===== config.mk =====
export PLATFORM = ihp-sg13g2
export DESIGN_NAME = m68k_intc_flat
export DESIGN_NICKNAME = d
export VERILOG_FILES = /design/src/rtl/m68k_intc_if.sv /design/src/rtl/m68k_intc.sv /design/src/flat_wrapper.sv
export SDC_FILE = /design/constraint.sdc
export NUM_CORES = 1
export LEC_CHECK = 0
export BUFFER_PORTS_ARGS = -buffer_cell sg13g2_buf_4
export CORE_UTILIZATION = 44
export DETAILED_ROUTE_END_ITERATION = 12
export SLEW_MARGIN = 25
export SYNTH_ARGS = -nofsm -noshare
export SYNTH_HDL_FRONTEND = slang
export SYNTH_SLANG_ARGS = --single-unit

===== constraint.sdc =====
create_clock -name clk -period 3.7 [get_ports clk]
set_input_delay 0.555 -clock clk [delete_from_list [all_inputs] [get_ports clk]]
set_output_delay 0.555 -clock clk [all_outputs]
set_load 0.05 [all_outputs]

===== src/rtl/m68k_intc_if.sv =====
// m68k_intc_if: register bus and 68000 interrupt-acknowledge signals of m68k_intc.
// slave = the interrupt controller, master = CPU bus glue driving registers and IACK cycles.
interface m68k_intc_if;
    logic        reg_cs;
    logic        reg_we;
    logic [2:0]  reg_addr;
    logic [15:0] reg_wdata;
    logic [15:0] reg_rdata;
    logic        intr_cycle_n;
    logic [2:0]  iack_level;
    logic [2:0]  ipl_n;
    logic [7:0]  intr_vector;
    logic        dtack_n;
    logic        vpa_n;
    logic        berr_n;

    modport slave (
        input  reg_cs, reg_we, reg_addr, reg_wdata, intr_cycle_n, iack_level,
        output reg_rdata, ipl_n, intr_vector, dtack_n, vpa_n, berr_n
    );

    modport master (
        output reg_cs, reg_we, reg_addr, reg_wdata, intr_cycle_n, iack_level,
        input  reg_rdata, ipl_n, intr_vector, dtack_n, vpa_n, berr_n
    );
endinterface


===== src/rtl/m68k_intc.sv =====
// m68k_intc: parametrised 68000 interrupt controller (ipl encoding, IACK with DTACK/VPA/BERR).
// Optional INTC_RR_PRIO_EN: per-level rotating priority pointer instead of lowest-index-wins.
module m68k_intc #(
    parameter int         NUM_SRC  = 16,
    parameter logic [7:0] VEC_BASE = 8'h40
) (
    input  logic               clk,
    input  logic               rst,
    input  logic [NUM_SRC-1:0] src_n,
    m68k_intc_if.slave         bus
);
    typedef enum logic [2:0] {
        IDLE, RESOLVE, ACK_VEC, ACK_AVEC, ACK_SPUR, WAIT_END
    } state_t;

    state_t state_reg, state_next;

    logic [NUM_SRC-1:0] src_meta_reg, src_sync_reg, raw_prev_reg, raw;
    logic [NUM_SRC-1:0] ien_reg, edge_reg, pend_reg, avec_reg;
    logic [NUM_SRC-1:0] pend_next, pend_set, pend_clr, act, act_snap_reg;
    logic [2:0]         level_reg [NUM_SRC];
    logic [2:0]         level16 [16];

    logic [2:0]  ipl_n_reg, max_level;
    logic [7:0]  vector_reg;
    logic        dtack_n_reg, vpa_n_reg, berr_n_reg;
    logic [15:0] rdata_reg, rd_word;
    logic        wr, rd, cyc_n;
    logic        found, sel_avec, resolve_hit;
    logic [3:0]  sel_idx;

`ifdef INTC_RR_PRIO_EN
    logic [3:0] rr_ptr_reg [8];
    int         cand;
`endif

    assign wr    = bus.reg_cs & bus.reg_we;
    assign rd    = bus.reg_cs & ~bus.reg_we;
    assign cyc_n = bus.intr_cycle_n;
    assign raw   = ~src_sync_reg;

    // Synchroniser idles high (inactive) so leaving reset never looks like a request edge.
    always_ff @(posedge clk) begin
        if (rst) begin
            src_meta_reg <= '1;
            src_sync_reg <= '1;
            raw_prev_reg <= '0;
        end else begin
            src_meta_reg <= src_n;
            src_sync_reg <= src_meta_reg;
            raw_prev_reg <= raw;
        end
    end

    genvar gi;
    generate
        for (gi = 0; gi < NUM_SRC; gi++) begin : g_src
            assign pend_set[gi]  = raw[gi] & ~raw_prev_reg[gi];
            assign pend_clr[gi]  = (wr && bus.reg_addr == 3'd2 && bus.reg_wdata[gi]) ||
                                   (resolve_hit && sel_idx == 4'(gi));
            assign pend_next[gi] = edge_reg[gi] ? (pend_set[gi] | (pend_reg[gi] & ~pend_clr[gi]))
                                                : raw[gi];
            assign act[gi]       = pend_reg[gi] & ien_reg[gi] & (level_reg[gi] != 3'd0);
        end
        for (gi = 0; gi < 16; gi++) begin : g_lvl16
            if (gi < NUM_SRC) begin : g_real
                assign level16[gi] = level_reg[gi];
            end else begin : g_zero
                assign level16[gi] = 3'd0;
            end
        end
    endgenerate

    always_ff @(posedge clk) begin
        if (rst) begin
            ien_reg  <= '0;
            edge_reg <= '0;
            avec_reg <= '0;
            pend_reg <= '0;
            for (int i = 0; i < NUM_SRC; i++) level_reg[i] <= '0;
        end else begin
            pend_reg <= pend_next;
            if (wr && bus.reg_addr == 3'd0) ien_reg  <= bus.reg_wdata[NUM_SRC-1:0];
            if (wr && bus.reg_addr == 3'd1) edge_reg <= bus.reg_wdata[NUM_SRC-1:0];
            if (wr && bus.reg_addr == 3'd3) avec_reg <= bus.reg_wdata[NUM_SRC-1:0];
            for (int i = 0; i < NUM_SRC; i++)
                if (wr && bus.reg_addr[2] && bus.reg_addr[1:0] == 2'(i / 4))
                    level_reg[i] <= bus.reg_wdata[(i % 4) * 4 +: 3];
        end
    end

    always_comb begin
        rd_word = '0;
        case (bus.reg_addr)
            3'd0:    rd_word[NUM_SRC-1:0] = ien_reg;
            3'd1:    rd_word[NUM_SRC-1:0] = edge_reg;
            3'd2:    rd_word[NUM_SRC-1:0] = pend_reg;
            3'd3:    rd_word[NUM_SRC-1:0] = avec_reg;
            default: for (int k = 0; k < 4; k++)
                         rd_word[k * 4 +: 3] = level16[{bus.reg_addr[1:0], 2'(k)}];
        endcase
    end

    always_comb begin
        max_level = '0;
        for (int i = 0; i < NUM_SRC; i++)
            if (act[i] && level_reg[i] > max_level) max_level = level_reg[i];
    end

    // Selection runs on the request snapshot taken when the IACK started; the loops scan
    // from the far end so the last hit written is the highest-priority candidate.
    always_comb begin
        found    = 1'b0;
        sel_idx  = '0;
        sel_avec = 1'b0;
`ifdef INTC_RR_PRIO_EN
        cand = 0;
        for (int off = NUM_SRC - 1; off >= 0; off--) begin
            cand = (int'(rr_ptr_reg[bus.iack_level]) + off) % NUM_SRC;
            if (act_snap_reg[cand] && level_reg[cand] == bus.iack_level) begin
                found    = 1'b1;
                sel_idx  = 4'(cand);
                sel_avec = avec_reg[cand];
            end
        end
`else
        for (int i = NUM_SRC - 1; i >= 0; i--) begin
            if (act_snap_reg[i] && level_reg[i] == bus.iack_level) begin
                found    = 1'b1;
                sel_idx  = 4'(i);
                sel_avec = avec_reg[i];
            end
        end
`endif
    end

    assign resolve_hit = (state_reg == RESOLVE) && !cyc_n && found;

`ifdef INTC_RR_PRIO_EN
    always_ff @(posedge clk) begin
        if (rst) begin
            for (int l = 0; l < 8; l++) rr_ptr_reg[l] <= '0;
        end else if (resolve_hit) begin
            rr_ptr_reg[bus.iack_level] <= (sel_idx == 4'(NUM_SRC - 1)) ? 4'd0 : sel_idx + 4'd1;
        end
    end
`endif

    always_comb begin
        state_next = state_reg;
        case (state_reg)
            IDLE:     if (!cyc_n) state_next = RESOLVE;
            RESOLVE: begin
                if (cyc_n)         state_next = WAIT_END;
                else if (!found)   state_next = ACK_SPUR;
                else if (sel_avec) state_next = ACK_AVEC;
                else               state_next = ACK_VEC;
            end
            ACK_VEC, ACK_AVEC, ACK_SPUR: if (cyc_n) state_next = WAIT_END;
            WAIT_END: state_next = IDLE;
            default:  state_next = IDLE;
        endcase
    end

    // Strobes are registered from the next state so they come straight off flops.
    always_ff @(posedge clk) begin
        if (rst) begin
            state_reg    <= IDLE;
            dtack_n_reg  <= 1'b1;
            vpa_n_reg    <= 1'b1;
            berr_n_reg   <= 1'b1;
            vector_reg   <= '0;
            ipl_n_reg    <= 3'b111;
            rdata_reg    <= '0;
            act_snap_reg <= '0;
        end else begin
            state_reg   <= state_next;
            dtack_n_reg <= (state_next != ACK_VEC);
            vpa_n_reg   <= (state_next != ACK_AVEC);
            berr_n_reg  <= (state_next != ACK_SPUR);
            ipl_n_reg   <= ~max_level;
            if (rd) rdata_reg <= rd_word;
            if (state_reg == IDLE && !cyc_n) act_snap_reg <= act;
            if (state_reg == RESOLVE && !cyc_n)
                vector_reg <= (found && !sel_avec) ? VEC_BASE + 8'(sel_idx) : 8'h00;
        end
    end

    assign bus.reg_rdata   = rdata_reg;
    assign bus.ipl_n       = ipl_n_reg;
    assign bus.intr_vector = vector_reg;
    assign bus.dtack_n     = dtack_n_reg;
    assign bus.vpa_n       = vpa_n_reg;
    assign bus.berr_n      = berr_n_reg;
endmodule

===== src/flat_wrapper.sv =====
// flat-port wrapper written by rule: the top's interface ports become plain ports
module m68k_intc_flat 
#(
    parameter int         NUM_SRC  = 16,
    parameter logic [7:0] VEC_BASE = 8'h40
)
  (clk, rst, src_n, bus_reg_cs, bus_reg_we, bus_reg_addr, bus_reg_wdata, bus_intr_cycle_n, bus_iack_level, bus_reg_rdata, bus_ipl_n, bus_intr_vector, bus_dtack_n, bus_vpa_n, bus_berr_n);
  m68k_intc_if bus_i ();
  input  logic clk;
  input  logic rst;
  input  logic [NUM_SRC-1:0] src_n;
  input wire logic [$bits(bus_i.reg_cs)-1:0] bus_reg_cs;
  input wire logic [$bits(bus_i.reg_we)-1:0] bus_reg_we;
  input wire logic [$bits(bus_i.reg_addr)-1:0] bus_reg_addr;
  input wire logic [$bits(bus_i.reg_wdata)-1:0] bus_reg_wdata;
  input wire logic [$bits(bus_i.intr_cycle_n)-1:0] bus_intr_cycle_n;
  input wire logic [$bits(bus_i.iack_level)-1:0] bus_iack_level;
  output wire logic [$bits(bus_i.reg_rdata)-1:0] bus_reg_rdata;
  output wire logic [$bits(bus_i.ipl_n)-1:0] bus_ipl_n;
  output wire logic [$bits(bus_i.intr_vector)-1:0] bus_intr_vector;
  output wire logic [$bits(bus_i.dtack_n)-1:0] bus_dtack_n;
  output wire logic [$bits(bus_i.vpa_n)-1:0] bus_vpa_n;
  output wire logic [$bits(bus_i.berr_n)-1:0] bus_berr_n;
  assign bus_i.reg_cs = bus_reg_cs;
  assign bus_i.reg_we = bus_reg_we;
  assign bus_i.reg_addr = bus_reg_addr;
  assign bus_i.reg_wdata = bus_reg_wdata;
  assign bus_i.intr_cycle_n = bus_intr_cycle_n;
  assign bus_i.iack_level = bus_iack_level;
  assign bus_reg_rdata = bus_i.reg_rdata;
  assign bus_ipl_n = bus_i.ipl_n;
  assign bus_intr_vector = bus_i.intr_vector;
  assign bus_dtack_n = bus_i.dtack_n;
  assign bus_vpa_n = bus_i.vpa_n;
  assign bus_berr_n = bus_i.berr_n;
  m68k_intc #(.NUM_SRC(NUM_SRC), .VEC_BASE(VEC_BASE)) u_core (.clk(clk), .rst(rst), .src_n(src_n), .bus(bus_i));
endmodule

# ---- Yosys cells after proc, flatten, opt, wreduce, memory -nomap -nowiden
# Memory sizes are Yosys's and may differ from the RTL's.
# Index checks and enable logic that the tools add are counted.
dict set report totals {
  ff_bits 161
  ram_bits 48
  input_bits 43
  output_inout_bits 30
  elab_cells 471
  memories 1
}
dict set report classes {
  add_sub_neg 1
  magnitude_cmp 20
  n_eq_ne 44
  muxes 137
  n_bitwise 137
  reduce_logical 116
}
# name depth width read_ports rd_ports_with_merged_regs write_ports line
set memory_table {}
lappend memory_table {u_core.level_reg 16 3 16 0 16 m68k_intc.sv:21} ;# logic [2:0] level_reg [NUM_SRC];
# operator n
set op_table {}
lappend op_table {{$mux W3} 44}
lappend op_table {{$logic_and A1 B1 Y1} 77}
lappend op_table {{$and A1 B1 Y1} 66}
lappend op_table {{$mux W4} 16}
lappend op_table {{$mux W1} 63}
lappend op_table {{$bmux W3 S4} 4}
lappend op_table {{$eq A3 B3 Y1} 16}
lappend op_table {{$pmux W3 S4} 4}
lappend op_table {{$reduce_bool A3 Y1} 16}
lappend op_table {{$gt A3 B3 Y1} 15}
lappend op_table {{$not A1 Y1} 33}
lappend op_table {{$eq A4 B4 Y1 const B} 8}
lappend op_table {{$or A1 B1 Y1} 32}
lappend op_table {{$ge A5 B5 Y1 const B} 4}
lappend op_table {{$not A4 Y5} 4}
lappend op_table {{$eq A4 B3 Y1 const B} 4}
lappend op_table {{$logic_or A1 B1 Y1} 16}
lappend op_table {{$not A16 Y16} 1}
lappend op_table {{$pmux W1 S4} 4}
lappend op_table {{$eq A3 B2 Y1 const B} 4}
lappend op_table {{$pmux W3 S3} 1}
lappend op_table {{$add A7 B4 Y8 const A} 1}
lappend op_table {{$eq A4 B2 Y1 const B} 2}
lappend op_table {{$mux W8} 1}
lappend op_table {{14 further kinds} 19}

# ---- Depth between registers and ports, before layout
# Gate-level depths: netlist of the first run.
# An unclocked memory read counts as a cell.
dict set report logic_depth {
  word_depth 51
  depth_mapped 21
  mapped_depth_nobuf 16
}

# ---- Least setup slack after synthesis of the first run
# Ideal clock, no wire load.
dict set report synth_timing {
  kind {input port to flip-flop}
  start {input bus_iack_level[2]}
  end {register u_core.vector_reg[0], in the netlist u_core.bus.intr_vector[0]}
  setup_ps 118
  arrival_ps 2566
  required_time_ps 3582
  path_slack_ps 1016
  path_stages 16
  path_buffers 1
  path_cell_list {buf_1 xnor2_1 nand4_1 mux2_1 mux2_1 mux2_1 mux2_1 mux2_1 mux2_1 mux2_1 mux2_1 mux2_1 o21ai_1 a21oi_1 nor3_1 a21o_1}
}
dict set report synth_between {
  elab_chain_cells 21
  word_cells_on_any_way 84
  cone_classes {add/sub (1); eq/ne (16); mux (49); reduce/logical (18)}
}
# element line
set synth_lines {}
lappend synth_lines {{start: declaration} flat_wrapper.sv:17} ;# input wire logic [$bits(bus_i.iack_level)-1:0] bus_iack_level;
lappend synth_lines {{branches (longest 20 deep; another with $mux W4)} -}
lappend synth_lines {{$mux W8 (*)} m68k_intc.sv:185} ;# vector_reg <= (found && !sel_avec) ? VEC_BASE + 8'(sel_idx) : 8'h00;
lappend synth_lines {{end signal: assignment} m68k_intc.sv:185}
lappend synth_lines {{end: declaration} m68k_intc.sv:25} ;# logic [7:0] vector_reg;
# Every way passes the cells marked *.
# A chain may end at the register's enable or synchronous reset.

==> metrics.log, run 1 <==
[metrics] Vias per Instance: 6.298
[metrics] antenna violations before repair: 0
[metrics] Relative slew margins: 0.7873
[metrics] weighted congestion reported at the end of routability-driven placement: 0.5186
[metrics] first-pass iteration count of the detailed router: 5
[metrics] flip-flop cell with the highest count after synthesis: dfrbpq_1
[metrics] clock transition time at the flip-flop clock pins of the worst setup and hold paths: 0.03 ns
[metrics] Yosys top cell area share: 0.4426
[metrics] vias in the first global route: 10780
[metrics] number of placement rows: 59
[metrics] first-pass GRT wire length: 80.02 mm
[metrics] DRC violations left: 0
[metrics] largest net degree at the start of global routing: 9
[metrics] Mean Syn Cell Area: 14.75 sq um
[metrics] Post-DRT Antenna Nets: 0
[metrics] Mapped Cells: 1546
[metrics] via total after detailed routing: 11220
[metrics] slack of the worst reg-to-reg path: 0.34 ns
[metrics] cell area after synthesis: 22800 sq um
[metrics] DP Cell Count: 1748
[metrics] status: finished, final reports clean
[metrics] number of inserted diodes: 0
[metrics] H-tree level count: 2
[metrics] Setup crit start kind: flip-flop
[metrics] max-fanout violation count: 0
[metrics] final-report hold violation count: 0
[metrics] Core Footprint: 50630 sq um
[metrics] routed wire length per instance: 30.32 um
[metrics] count of different cell masters after synthesis: 36
[metrics] critical setup path kind: reg2reg
[metrics] arrival time reported for the critical path endpoint: 3.55 ns
[metrics] maximum fanout encountered on the critical timing path: 8
[metrics] total CTS buffers: 31
[metrics] power density relative to cell area: 199.1 nW/um^2
[metrics] leakage power summed over all cells: 1.647 uW
[metrics] Worst Hold Class: reg2reg
[metrics] critical path launch point: u_core.level_reg[1][2]
[metrics] max-slew violation count: 0
[metrics] sequential element share of the synthesized area: 0.4426
[metrics] leading cell type by number of instances after synthesis: nand2_1
[metrics] CTS-repair resized insts: 0
[metrics] number of flip-flops under the largest register name: 48
[metrics] total length of routed Metal4 wires: 3.271 mm
[metrics] effective utilization at floorplan: 0.4503
[metrics] die outline area: 68980 sq um
[metrics] reported max-cap violation count: 0
[metrics] Final TNS setup: 0 ns
[metrics] launch instance of the worst register-to-register path: u_core.level_reg[1][2]
[metrics] HPWL reported at the end of detailed placement: 42.84 mm
[metrics] reg-to-reg critical path endpoint: u_core.bus.ipl_n[0]
[metrics] number of port buffers: 69
[metrics] total routing resource utilization after global routing: 0.1013
[metrics] Worst IR Drop VDD: 4.626 mV
[metrics] slew at the pin closest to its max-slew limit: 0.5333 ns
[metrics] non-filler cells, final: 1782
[metrics] final setup fails: 0
[metrics] count of yosys warnings during synthesis: 1
[metrics] Highest Clock Rate: 297.9 MHz
[metrics] capturing element of the worst setup path: u_core.bus.ipl_n[0]
[metrics] Metal3 routed WL: 23.79 mm
[metrics] CP endpoint kind: flip-flop
[metrics] Worst Clk Skew: 0.01598 ns
[metrics] leading area contributor after synthesis: dfrbpq_1
[metrics] biggest area contributors in the synthesized netlist: dfrbpq_1 (44%), nand2_1 (11%), a21oi_1 (7.3%)
[metrics] total global routing overflow: 0
[metrics] layout cell share with drive strength beyond 1: 0.06229
[metrics] first-iteration detailed-routing DRC count: 755
[metrics] number of buffers inserted by hold repair at cts: 0
[metrics] Final Critical Period: 3.357 ns
[metrics] tap cell count: 0
[metrics] post-route clock period utilization: 0.9074
[metrics] CP required: 3.89 ns
[metrics] leading post-synthesis cells by instance count: nand2_1 (335), dfrbpq_1 (206), a21oi_1 (184)
[metrics] area growth from synthesis to final layout: 14.15%
[metrics] Metal2 wire length: 26.96 mm
[metrics] buffers from clock root to sink, at most: 3
[metrics] Ports: 73
[metrics] height of the chip: 262.6 um
[metrics] fin nets: 1824
[metrics] unrepaired setup endpoints after global routing: false
[metrics] horizontal die dimension: 262.6 um
[metrics] Seq cells post-synth: 206
[metrics] buffer cell driving the clock tree root: buf_8
[metrics] Worst-Skew Late Latency: 0.32 ns
[metrics] sum of routed wire length over all layers: 54.02 mm
[metrics] CTS tree: done
[metrics] number of clock sinks seen by CTS: 206
[metrics] Post-CTS Repair Setup Buffers: 0
[metrics] depth of the worst register-to-register path: 16
-- worst min-delay path by stage --
stage,startpoint,to,slack (ns),cells after the start
6_report,u_core.src_sync_reg[6],u_core.raw_prev_reg[6],0.24,1
5_1_grt,u_core.src_sync_reg[9],u_core.raw_prev_reg[9],0.25,1
4_1_cts,u_core.src_sync_reg[9],u_core.raw_prev_reg[9],0.24,1
3_5_place_dp,u_core.src_sync_reg[6],u_core.raw_prev_reg[6],0.24,1
2_1_floorplan,u_core.src_sync_reg[0],u_core.raw_prev_reg[0],0.22,1
3_3_place_gp,u_core.src_sync_reg[3],u_core.raw_prev_reg[3],0.23,1
-- metal layers --
metal | vias up | global-route usage | part of all wire
Metal4 | 0 | 0.006380 | 0.061
Metal3 | 425 | 0.1601 | 0.44
Metal5 | - | 0 | 0
Metal2 | 5150 | 0.2483 | 0.50
Metal1 | 5648 | - | -
-- critical path, cell delays in order, from the launching register on --
cell      delay [ns]
dfrbpq_1        0.26
nand3_1         0.15
nand4_1         0.44
nor2_1          0.38
a221oi_1        0.19
nor2_2          0.15
a21oi_2         0.10
a22oi_1         0.19
nand3_1         0.19
a221oi_1        0.21
o21ai_1         0.14
a221oi_1        0.18
o21ai_1         0.11
nand3_1         0.07
nand3_1         0.09
a221oi_1        0.18
mux2_1          0.19
-- per-stage QoR --
step                total power, uW  cell area, sq um  hold slack, ns  utilization  setup slack [ns]
floorplan                      3249             24300          0.2235            -             1.016
global placement               3338             24630          0.2317       0.4865            0.5899
detailed placement             3342             24630          0.2358       0.4865            0.4687
CTS                            5191             26030          0.2431       0.5140            0.4524
global route                   5305             26030          0.2473       0.5140           0.07548
finish                         5183             26030          0.2388       0.5140            0.3428
-- cell type report --
class                   count  area, sq um
tie cells                 209         1517
flip-flops and latches    206        10090
repair buffers            162         1677
clock inverters             1        7.258
clock buffers              33         1388
multi-input cells        1127        11110
inverters                  44        239.5
fillers                  2961        24610
-- report_power, final --
group | switching [uW] | internal (uW) | total [uW]
combinational | 162 | 108 | 270
clock | 668 | 1190 | 1860
sequential | 26.9 | 3020 | 3050
-- cell families after synthesis --
family / synth area share
buffers and inverters: 0.06963
xor gates and xnor gates: 0.03056
muxes: 0.05554
DFF: 0.4426
other: 0.0006366
and+or+nand+nor: 0.2660
AOI/OAI and AO/OA: 0.1350
-- placed cells by master (no fill, tap or decap), types with 11 or more instances in the layout --
| cell | count |
|---|---|
| a21o_1 | 23 |
| nand4_1 | 36 |
| and3_1 | 12 |
| buf_4 | 69 |
| a21oi_1 | 184 |
| or2_1 | 49 |
| nand2_1 | 335 |
| xnor2_1 | 48 |
| mux2_1 | 11 |
| nand2b_1 | 26 |
| buf_1 | 93 |
| nor3_1 | 36 |
| nor2_1 | 104 |
| o21ai_1 | 68 |
| inv_1 | 44 |
| a22oi_1 | 18 |
| tiehi | 206 |
| and2_1 | 30 |
| dfrbpq_1 | 206 |
| nand3_1 | 45 |
| a221oi_1 | 20 |
| nand3b_1 | 19 |
| buf_16 | 28 |
| mux4_1 | 28 |
No activity file was read; power rests on OpenSTA's default activity.
==> run 2: changes to the inputs <==
--- a/config.mk
+++ b/config.mk
@@ -8,6 +8,7 @@
 export BUFFER_PORTS_ARGS = -buffer_cell sg13g2_buf_4
 export CORE_UTILIZATION = 44
 export DETAILED_ROUTE_END_ITERATION = 12
+export REMOVE_ABC_BUFFERS = 1
 export SLEW_MARGIN = 25
 export SYNTH_ARGS = -nofsm -noshare
 export SYNTH_HDL_FRONTEND = slang
==> run 2 against run 1 <==
  * Sequential share of layout area is essentially flat
  * Total power is 0.14% lower
  * Global-route usage down 0.57 points
  * Die area unchanged
  * Clock skew about the same
  * Final area grew 0.11%
  * Critical path type unchanged
==> metrics.log, run 2 (synthesis results as in run 1) <==
[metrics] Worst-Skew Late Latency: 0.31 ns
[metrics] top routing layer in use: Metal5
[metrics] total routing resource utilization after global routing: 0.09563
[metrics] number of inserted diodes: 0
[metrics] most common library cell in the layout ignoring fill and taps: nand2_1
[metrics] Worst Hold Class: reg2reg
[metrics] Post-CTS Repair Setup Buffers: 0
[metrics] reported max-cap violation count: 0
[metrics] slew at the pin closest to its max-slew limit: 0.4297 ns
[metrics] power density relative to cell area: 198.6 nW/um^2
[metrics] Worst IR Drop VDD: 4.052 mV
[metrics] kind of cell adding the most delay to the critical path: simple AND/OR/NAND/NOR gates
[metrics] Worst Clk Skew: 0.01616 ns
[metrics] buffers from clock root to sink, at most: 3
[metrics] CP required: 3.89 ns
[metrics] unrepaired setup endpoints after global routing: false
[metrics] CTS-repair resized insts: 0
[metrics] maximum fanout encountered on the critical timing path: 8
[metrics] number of placement rows: 59
[metrics] effective utilization at floorplan: 0.4503
[metrics] Core Footprint: 50630 sq um
[metrics] Highest Clock Rate: 305.6 MHz
[metrics] Metal2 wire length: 25.13 mm
[metrics] vias in the first global route: 10850
[metrics] HPWL reported at the end of detailed placement: 40.44 mm
[metrics] total CTS buffers: 31
[metrics] number of port buffers: 69
[metrics] leakage power summed over all cells: 1.651 uW
[metrics] depth of the worst register-to-register path: 17
[metrics] hold depth: 1
[metrics] max-fanout violation count: 0
[metrics] total global routing overflow: 0
[metrics] Ports: 73
[metrics] H-tree level count: 2
[metrics] antenna violations before repair: 0
[metrics] sum of routed wire length over all layers: 50.74 mm
[metrics] total length of routed Metal4 wires: 2.042 mm
[metrics] DP Cell Count: 1751
[metrics] weighted congestion reported at the end of routability-driven placement: 0.5102
[metrics] die outline area: 68980 sq um
[metrics] leading cell types in the layout, fill and taps excluded: nand2_1 (335), dfrbpq_1 (206), tiehi (206), a21oi_1 (184), nor2_1 (104)
[metrics] clock transition time at the flip-flop clock pins of the worst setup and hold paths: 0.03 ns
[metrics] number of buffers inserted by hold repair at cts: 0
[metrics] CTS tree: done
[metrics] critical path launch point: u_core.level_reg[2][2]
[metrics] Largest stage delay, worst path: 0.36 ns
[metrics] final setup fails: 0
[metrics] cell breakdown of the critical path: nand3_1 > nand4_1 > nor2_1 > buf_1 > a21oi_1 > nor3_2 > nor2_1 > a22oi_1 > nand3_1 > a21o_1 > o21ai_1 > a221oi_1 > o21ai_1 > nand2_1 > and2_1 > a221oi_1 > mux2_1
[metrics] launch instance of the worst register-to-register path: u_core.level_reg[2][2]
[metrics] via total after detailed routing: 10980
[metrics] number of flip-flops under the largest register name: 48
[metrics] first-pass GRT wire length: 76.89 mm
[metrics] Vias per Instance: 6.150
[metrics] crit path buf inv count: 1
[metrics] largest net degree at the start of global routing: 9
[metrics] routed wire length per instance: 28.43 um
[metrics] Relative slew margins: 0.8286
[metrics] fin nets: 1827
[metrics] non-filler cells, final: 1785
[metrics] reg-to-reg critical path endpoint: u_core.bus.ipl_n[0]
[metrics] cell count along the critical path: 17
[metrics] critical setup path kind: reg2reg
[metrics] Post-DRT Antenna Nets: 0
[metrics] tap cell count: 0
[metrics] slack of the worst reg-to-reg path: 0.43 ns
[metrics] max-slew violation count: 0
[metrics] status: finished, final reports clean
[metrics] height of the chip: 262.6 um
[metrics] Final Critical Period: 3.272 ns
[metrics] buffer cell driving the clock tree root: buf_8
[metrics] first-pass iteration count of the detailed router: 5
[metrics] post-route clock period utilization: 0.8844
[metrics] Final TNS setup: 0 ns
[metrics] layout cell share with drive strength beyond 1: 0.06275
[metrics] DRC violations left: 0
[metrics] first-iteration detailed-routing DRC count: 769
[metrics] Setup crit start kind: flip-flop
[metrics] area growth from synthesis to final layout: 14.28%
[metrics] capturing element of the worst setup path: u_core.bus.ipl_n[0]
[metrics] CP endpoint kind: flip-flop
[metrics] number of filler instances in the final layout: 2926
[metrics] number of clock sinks seen by CTS: 206
[metrics] cell with the largest stage delay on the worst path: nand4_1
[metrics] arrival time reported for the critical path endpoint: 3.46 ns
[metrics] Metal3 routed WL: 23.56 mm
[metrics] final-report hold violation count: 0
[metrics] horizontal die dimension: 262.6 um
-- run 2: cell types whose count changed in the layout (fill, tap and decap cells not counted) --
cell / before / now
buf_4: 69 / 70
buf_1: 93 / 95
-- run 2: worst min-delay path by stage --
stage                                        from                      end  slack, ns
after global routing       u_core.src_sync_reg[8]   u_core.raw_prev_reg[8]       0.26
after floorplan            u_core.src_sync_reg[0]   u_core.raw_prev_reg[0]       0.22
final                     u_core.src_sync_reg[13]  u_core.raw_prev_reg[13]       0.24
after CTS                  u_core.src_sync_reg[7]   u_core.raw_prev_reg[7]       0.24
after global placement    u_core.src_sync_reg[15]  u_core.raw_prev_reg[15]       0.23
after detailed placement  u_core.src_sync_reg[13]  u_core.raw_prev_reg[13]       0.23
-- run 2: power breakdown --
group	internal [uW]	total, uW	switching [uW]
Sequential	3020	3050	24.8
Clock	1190	1860	669
Combinational	109	264	155
Total	4330	5180	848
-- run 2: per-layer routing --
layer	GRT usage	vias to the layer above
Metal2	0.2274	5009
Metal5	0	-
Metal4	0.003128	2
Metal1	-	5659
Metal3	0.1588	308
-- run 2: through the flow --
step / util / worst slack (ns) / total power [uW] / instance area, sq um / hold slack [ns]
finish: 0.5146 / 0.4276 / 5176 / 26060 / 0.2388
floorplan: - / 0.8767 / 3195 / 22960 / 0.2230
global route: 0.5146 / 0.1373 / 5296 / 26060 / 0.2562
CTS: 0.5146 / 0.4996 / 5180 / 26060 / 0.2425
global placement: 0.4870 / 0.5750 / 3331 / 24660 / 0.2317
detailed placement: 0.4870 / 0.4947 / 3334 / 24660 / 0.2342
-- run 2: worst reg2reg max path: cells and delay by family (launching register included) --
kind,cells,stage delay (ns)
AND/OR/NAND/NOR,8,1.41
flip-flops,1,0.24
multiplexers,1,0.19
AO/OA/AOI/OAI,7,1.09
buffers and inverters,1,0.21
-- run 2: area by class of cell --
| cell class | count | area, sq um | share of cell area |
|---|---|---|---|
| clock buffer | 33 | 1388 | 0.05327 |
| clock inverter | 1 | 7.258 | 0.0002785 |
| inverter | 44 | 239.5 | 0.009192 |
| multi-input combinational | 1127 | 11110 | 0.4263 |
| sequential | 206 | 10090 | 0.3873 |
| tie | 209 | 1517 | 0.05821 |
| timing repair buffer | 165 | 1706 | 0.06546 |
==> run 3: changes to the inputs <==
--- a/config.mk
+++ b/config.mk
@@ -6,7 +6,8 @@
 export NUM_CORES = 1
 export LEC_CHECK = 0
 export BUFFER_PORTS_ARGS = -buffer_cell sg13g2_buf_4
-export CORE_UTILIZATION = 44
+export CAP_MARGIN = 15
+export CORE_UTILIZATION = 23
 export DETAILED_ROUTE_END_ITERATION = 12
 export REMOVE_ABC_BUFFERS = 1
 export SLEW_MARGIN = 25
==> run 3 against run 2 <==
  * Clock power rose by 6%
  * Final cell count barely moved
  * Combinational power rose by 2%
  * Global-route usage fell by 3.8 points
  * Largest power group unchanged
  * Sequential power barely moved
  * Hold slack got worse by 0.00054 ns
  * Routed wire length rose by 8.0%
  * Total power rose by 2.4%
  * Fmax fell by 0.63%
==> metrics.log, run 3 (synthesis results as in run 1) <==
[metrics] first-pass iteration count of the detailed router: 5
[metrics] HPWL reported at the end of detailed placement: 44.33 mm
[metrics] critical path launch point: u_core.level_reg[0][2]
[metrics] Design Power: 5298 uW
[metrics] Post-DRT Antenna Nets: 0
[metrics] launch instance of the worst register-to-register path: u_core.level_reg[0][2]
[metrics] total global routing overflow: 0
[metrics] CP required: 3.84 ns
[metrics] Highest Clock Rate: 303.7 MHz
[metrics] Core Footprint: 97450 sq um
[metrics] Post-CTS Repair Setup Buffers: 0
[metrics] startpoint of the most critical hold path: u_core.src_sync_reg[7]
[metrics] total CTS buffers: 31
[metrics] Final TNS setup: 0 ns
[metrics] most used routing layer: Metal2
[metrics] tap cell count: 0
[metrics] Vias per Instance: 6.363
[metrics] max-slew violation count: 0
[metrics] antenna violations before repair: 0
[metrics] first-pass GRT wire length: 81.53 mm
[metrics] number of clock sinks seen by CTS: 206
[metrics] Worst IR Drop VDD: 9.176 mV
[metrics] number of placement rows: 82
[metrics] effective utilization at floorplan: 0.2340
[metrics] Worst-Skew Late Latency: 0.25 ns
[metrics] number of flip-flops under the largest register name: 48
[metrics] CTS-repair resized insts: 0
[metrics] routed wire length per instance: 30.69 um
[metrics] leading cell types in the layout, fill and taps excluded: nand2_1 (335), dfrbpq_1 (206), tiehi (206), a21oi_1 (184), nor2_1 (104)
[metrics] non-filler cells, final: 1786
[metrics] final hold slack: 0.2383 ns
[metrics] layout cell share with drive strength beyond 1: 0.06271
[metrics] Setup crit start kind: flip-flop
[metrics] largest net degree at the start of global routing: 9
[metrics] arrival time reported for the critical path endpoint: 3.43 ns
[metrics] Ports: 73
[metrics] reported max-cap violation count: 0
[metrics] slew at the pin closest to its max-slew limit: 0.4044 ns
[metrics] CTS tree: done
[metrics] Metal4 track utilization from global routing: 0.002784
[metrics] buffers from clock root to sink, at most: 3
[metrics] Metal3 routing resource usage after global routing: 0.08557
[metrics] H-tree level count: 2
[metrics] depth of the worst register-to-register path: 17
[metrics] most common library cell in the layout ignoring fill and taps: nand2_1
[metrics] buffer cell driving the clock tree root: buf_16
[metrics] first-iteration detailed-routing DRC count: 795
[metrics] post-route clock period utilization: 0.8900
[metrics] unrepaired setup endpoints after global routing: false
[metrics] number of filler instances in the final layout: 6657
[metrics] Worst Clk Skew: 0.007045 ns
[metrics] final setup fails: 0
[metrics] Relative slew margins: 0.8387
[metrics] total routing resource utilization after global routing: 0.05732
[metrics] CP endpoint kind: flip-flop
[metrics] Worst Hold Class: reg2reg
[metrics] Metal2 global-route usage: 0.1469
[metrics] via total after detailed routing: 11360
[metrics] Final Critical Period: 3.293 ns
[metrics] sum of routed wire length over all layers: 54.82 mm
[metrics] critical setup path kind: reg2reg
[metrics] DP Cell Count: 1752
[metrics] hold depth: 1
[metrics] fin nets: 1828
[metrics] vias in the first global route: 10950
[metrics] clock transition time at the flip-flop clock pins of the worst setup and hold paths: 0.03 ns
[metrics] horizontal die dimension: 349.9 um
[metrics] area growth from synthesis to final layout: 14.76%
[metrics] max-fanout violation count: 0
[metrics] weighted congestion reported at the end of routability-driven placement: 0.5053
[metrics] height of the chip: 349.9 um
[metrics] leakage power summed over all cells: 4.551 uW
[metrics] maximum fanout encountered on the critical timing path: 8
[metrics] status: finished, final reports clean
[metrics] die outline area: 122400 sq um
[metrics] number of inserted diodes: 0
[metrics] number of port buffers: 69
[metrics] final-report hold violation count: 0
[metrics] power density relative to cell area: 202.5 nW/um^2
[metrics] number of buffers inserted by hold repair at cts: 0
[metrics] DRC violations left: 0
[run 3: changes by cell type in the layout (fill, tap and decap cells not counted)]
cell / before / now
buf_8: 5 / 0
buf_1: 95 / 96
buf_2: 0 / 1
buf_16: 28 / 33
buf_4: 70 / 69
[run 3: layer usage]
| metal | wire length, um | up-vias |
|---|---|---|
| Metal4 | 3128 | 13 |
| Metal1 | - | 5657 |
| Metal3 | 22680 | 453 |
| Metal5 | 57 | - |
| Metal2 | 28950 | 5241 |
[run 3: worst max-delay path, cell delays in order, from the launching register on]
cell,delay [ns]
dfrbpq_1,0.27
nor2b_1,0.21
a21oi_1,0.11
a22oi_1,0.25
nand3_1,0.22
a22oi_1,0.28
o21ai_1,0.19
buf_1,0.18
nor3_1,0.15
o21ai_1,0.12
a22oi_1,0.14
nand4_1,0.18
and2_1,0.13
a221oi_1,0.16
or4_1,0.14
nand3_1,0.09
a221oi_1,0.17
mux2_1,0.19
[run 3: final cells by class]
class	count	area, sq um	area share
clock inverter	1	7.258	0.0002774
inverter	44	239.5	0.009153
tie	209	1517	0.05797
sequential	206	10090	0.3857
multi-input combinational	1127	11110	0.4245
clock buffer	33	1497	0.05720
timing repair buffer	166	1707	0.06525
[run 3: where the power goes]
part | internal [uW] | switching [uW] | total, uW
Combinational | 108 | 160 | 269
Sequential | 3030 | 25.1 | 3050
Clock | 1300 | 676 | 1980
Total | 4430 | 861 | 5300
[run 3: final timing paths]
path / endpoint / slack (ns)
max: u_core.bus.ipl_n[0] / 0.41
min: u_core.raw_prev_reg[7] / 0.24
max reg2reg: u_core.bus.ipl_n[0] / 0.41
min reg2reg: u_core.raw_prev_reg[7] / 0.24
[run 3: metrics by stage]
stage          instance area, sq um  utilization  setup slack [ns]
2_1_floorplan                 22960            -            0.8767
3_3_place_gp                  24660       0.2531            0.5114
3_5_place_dp                  24660       0.2531            0.4514
4_1_cts                       26170       0.2685            0.5087
5_1_grt                       26170       0.2685           0.09925
6_report                      26170       0.2685            0.4068
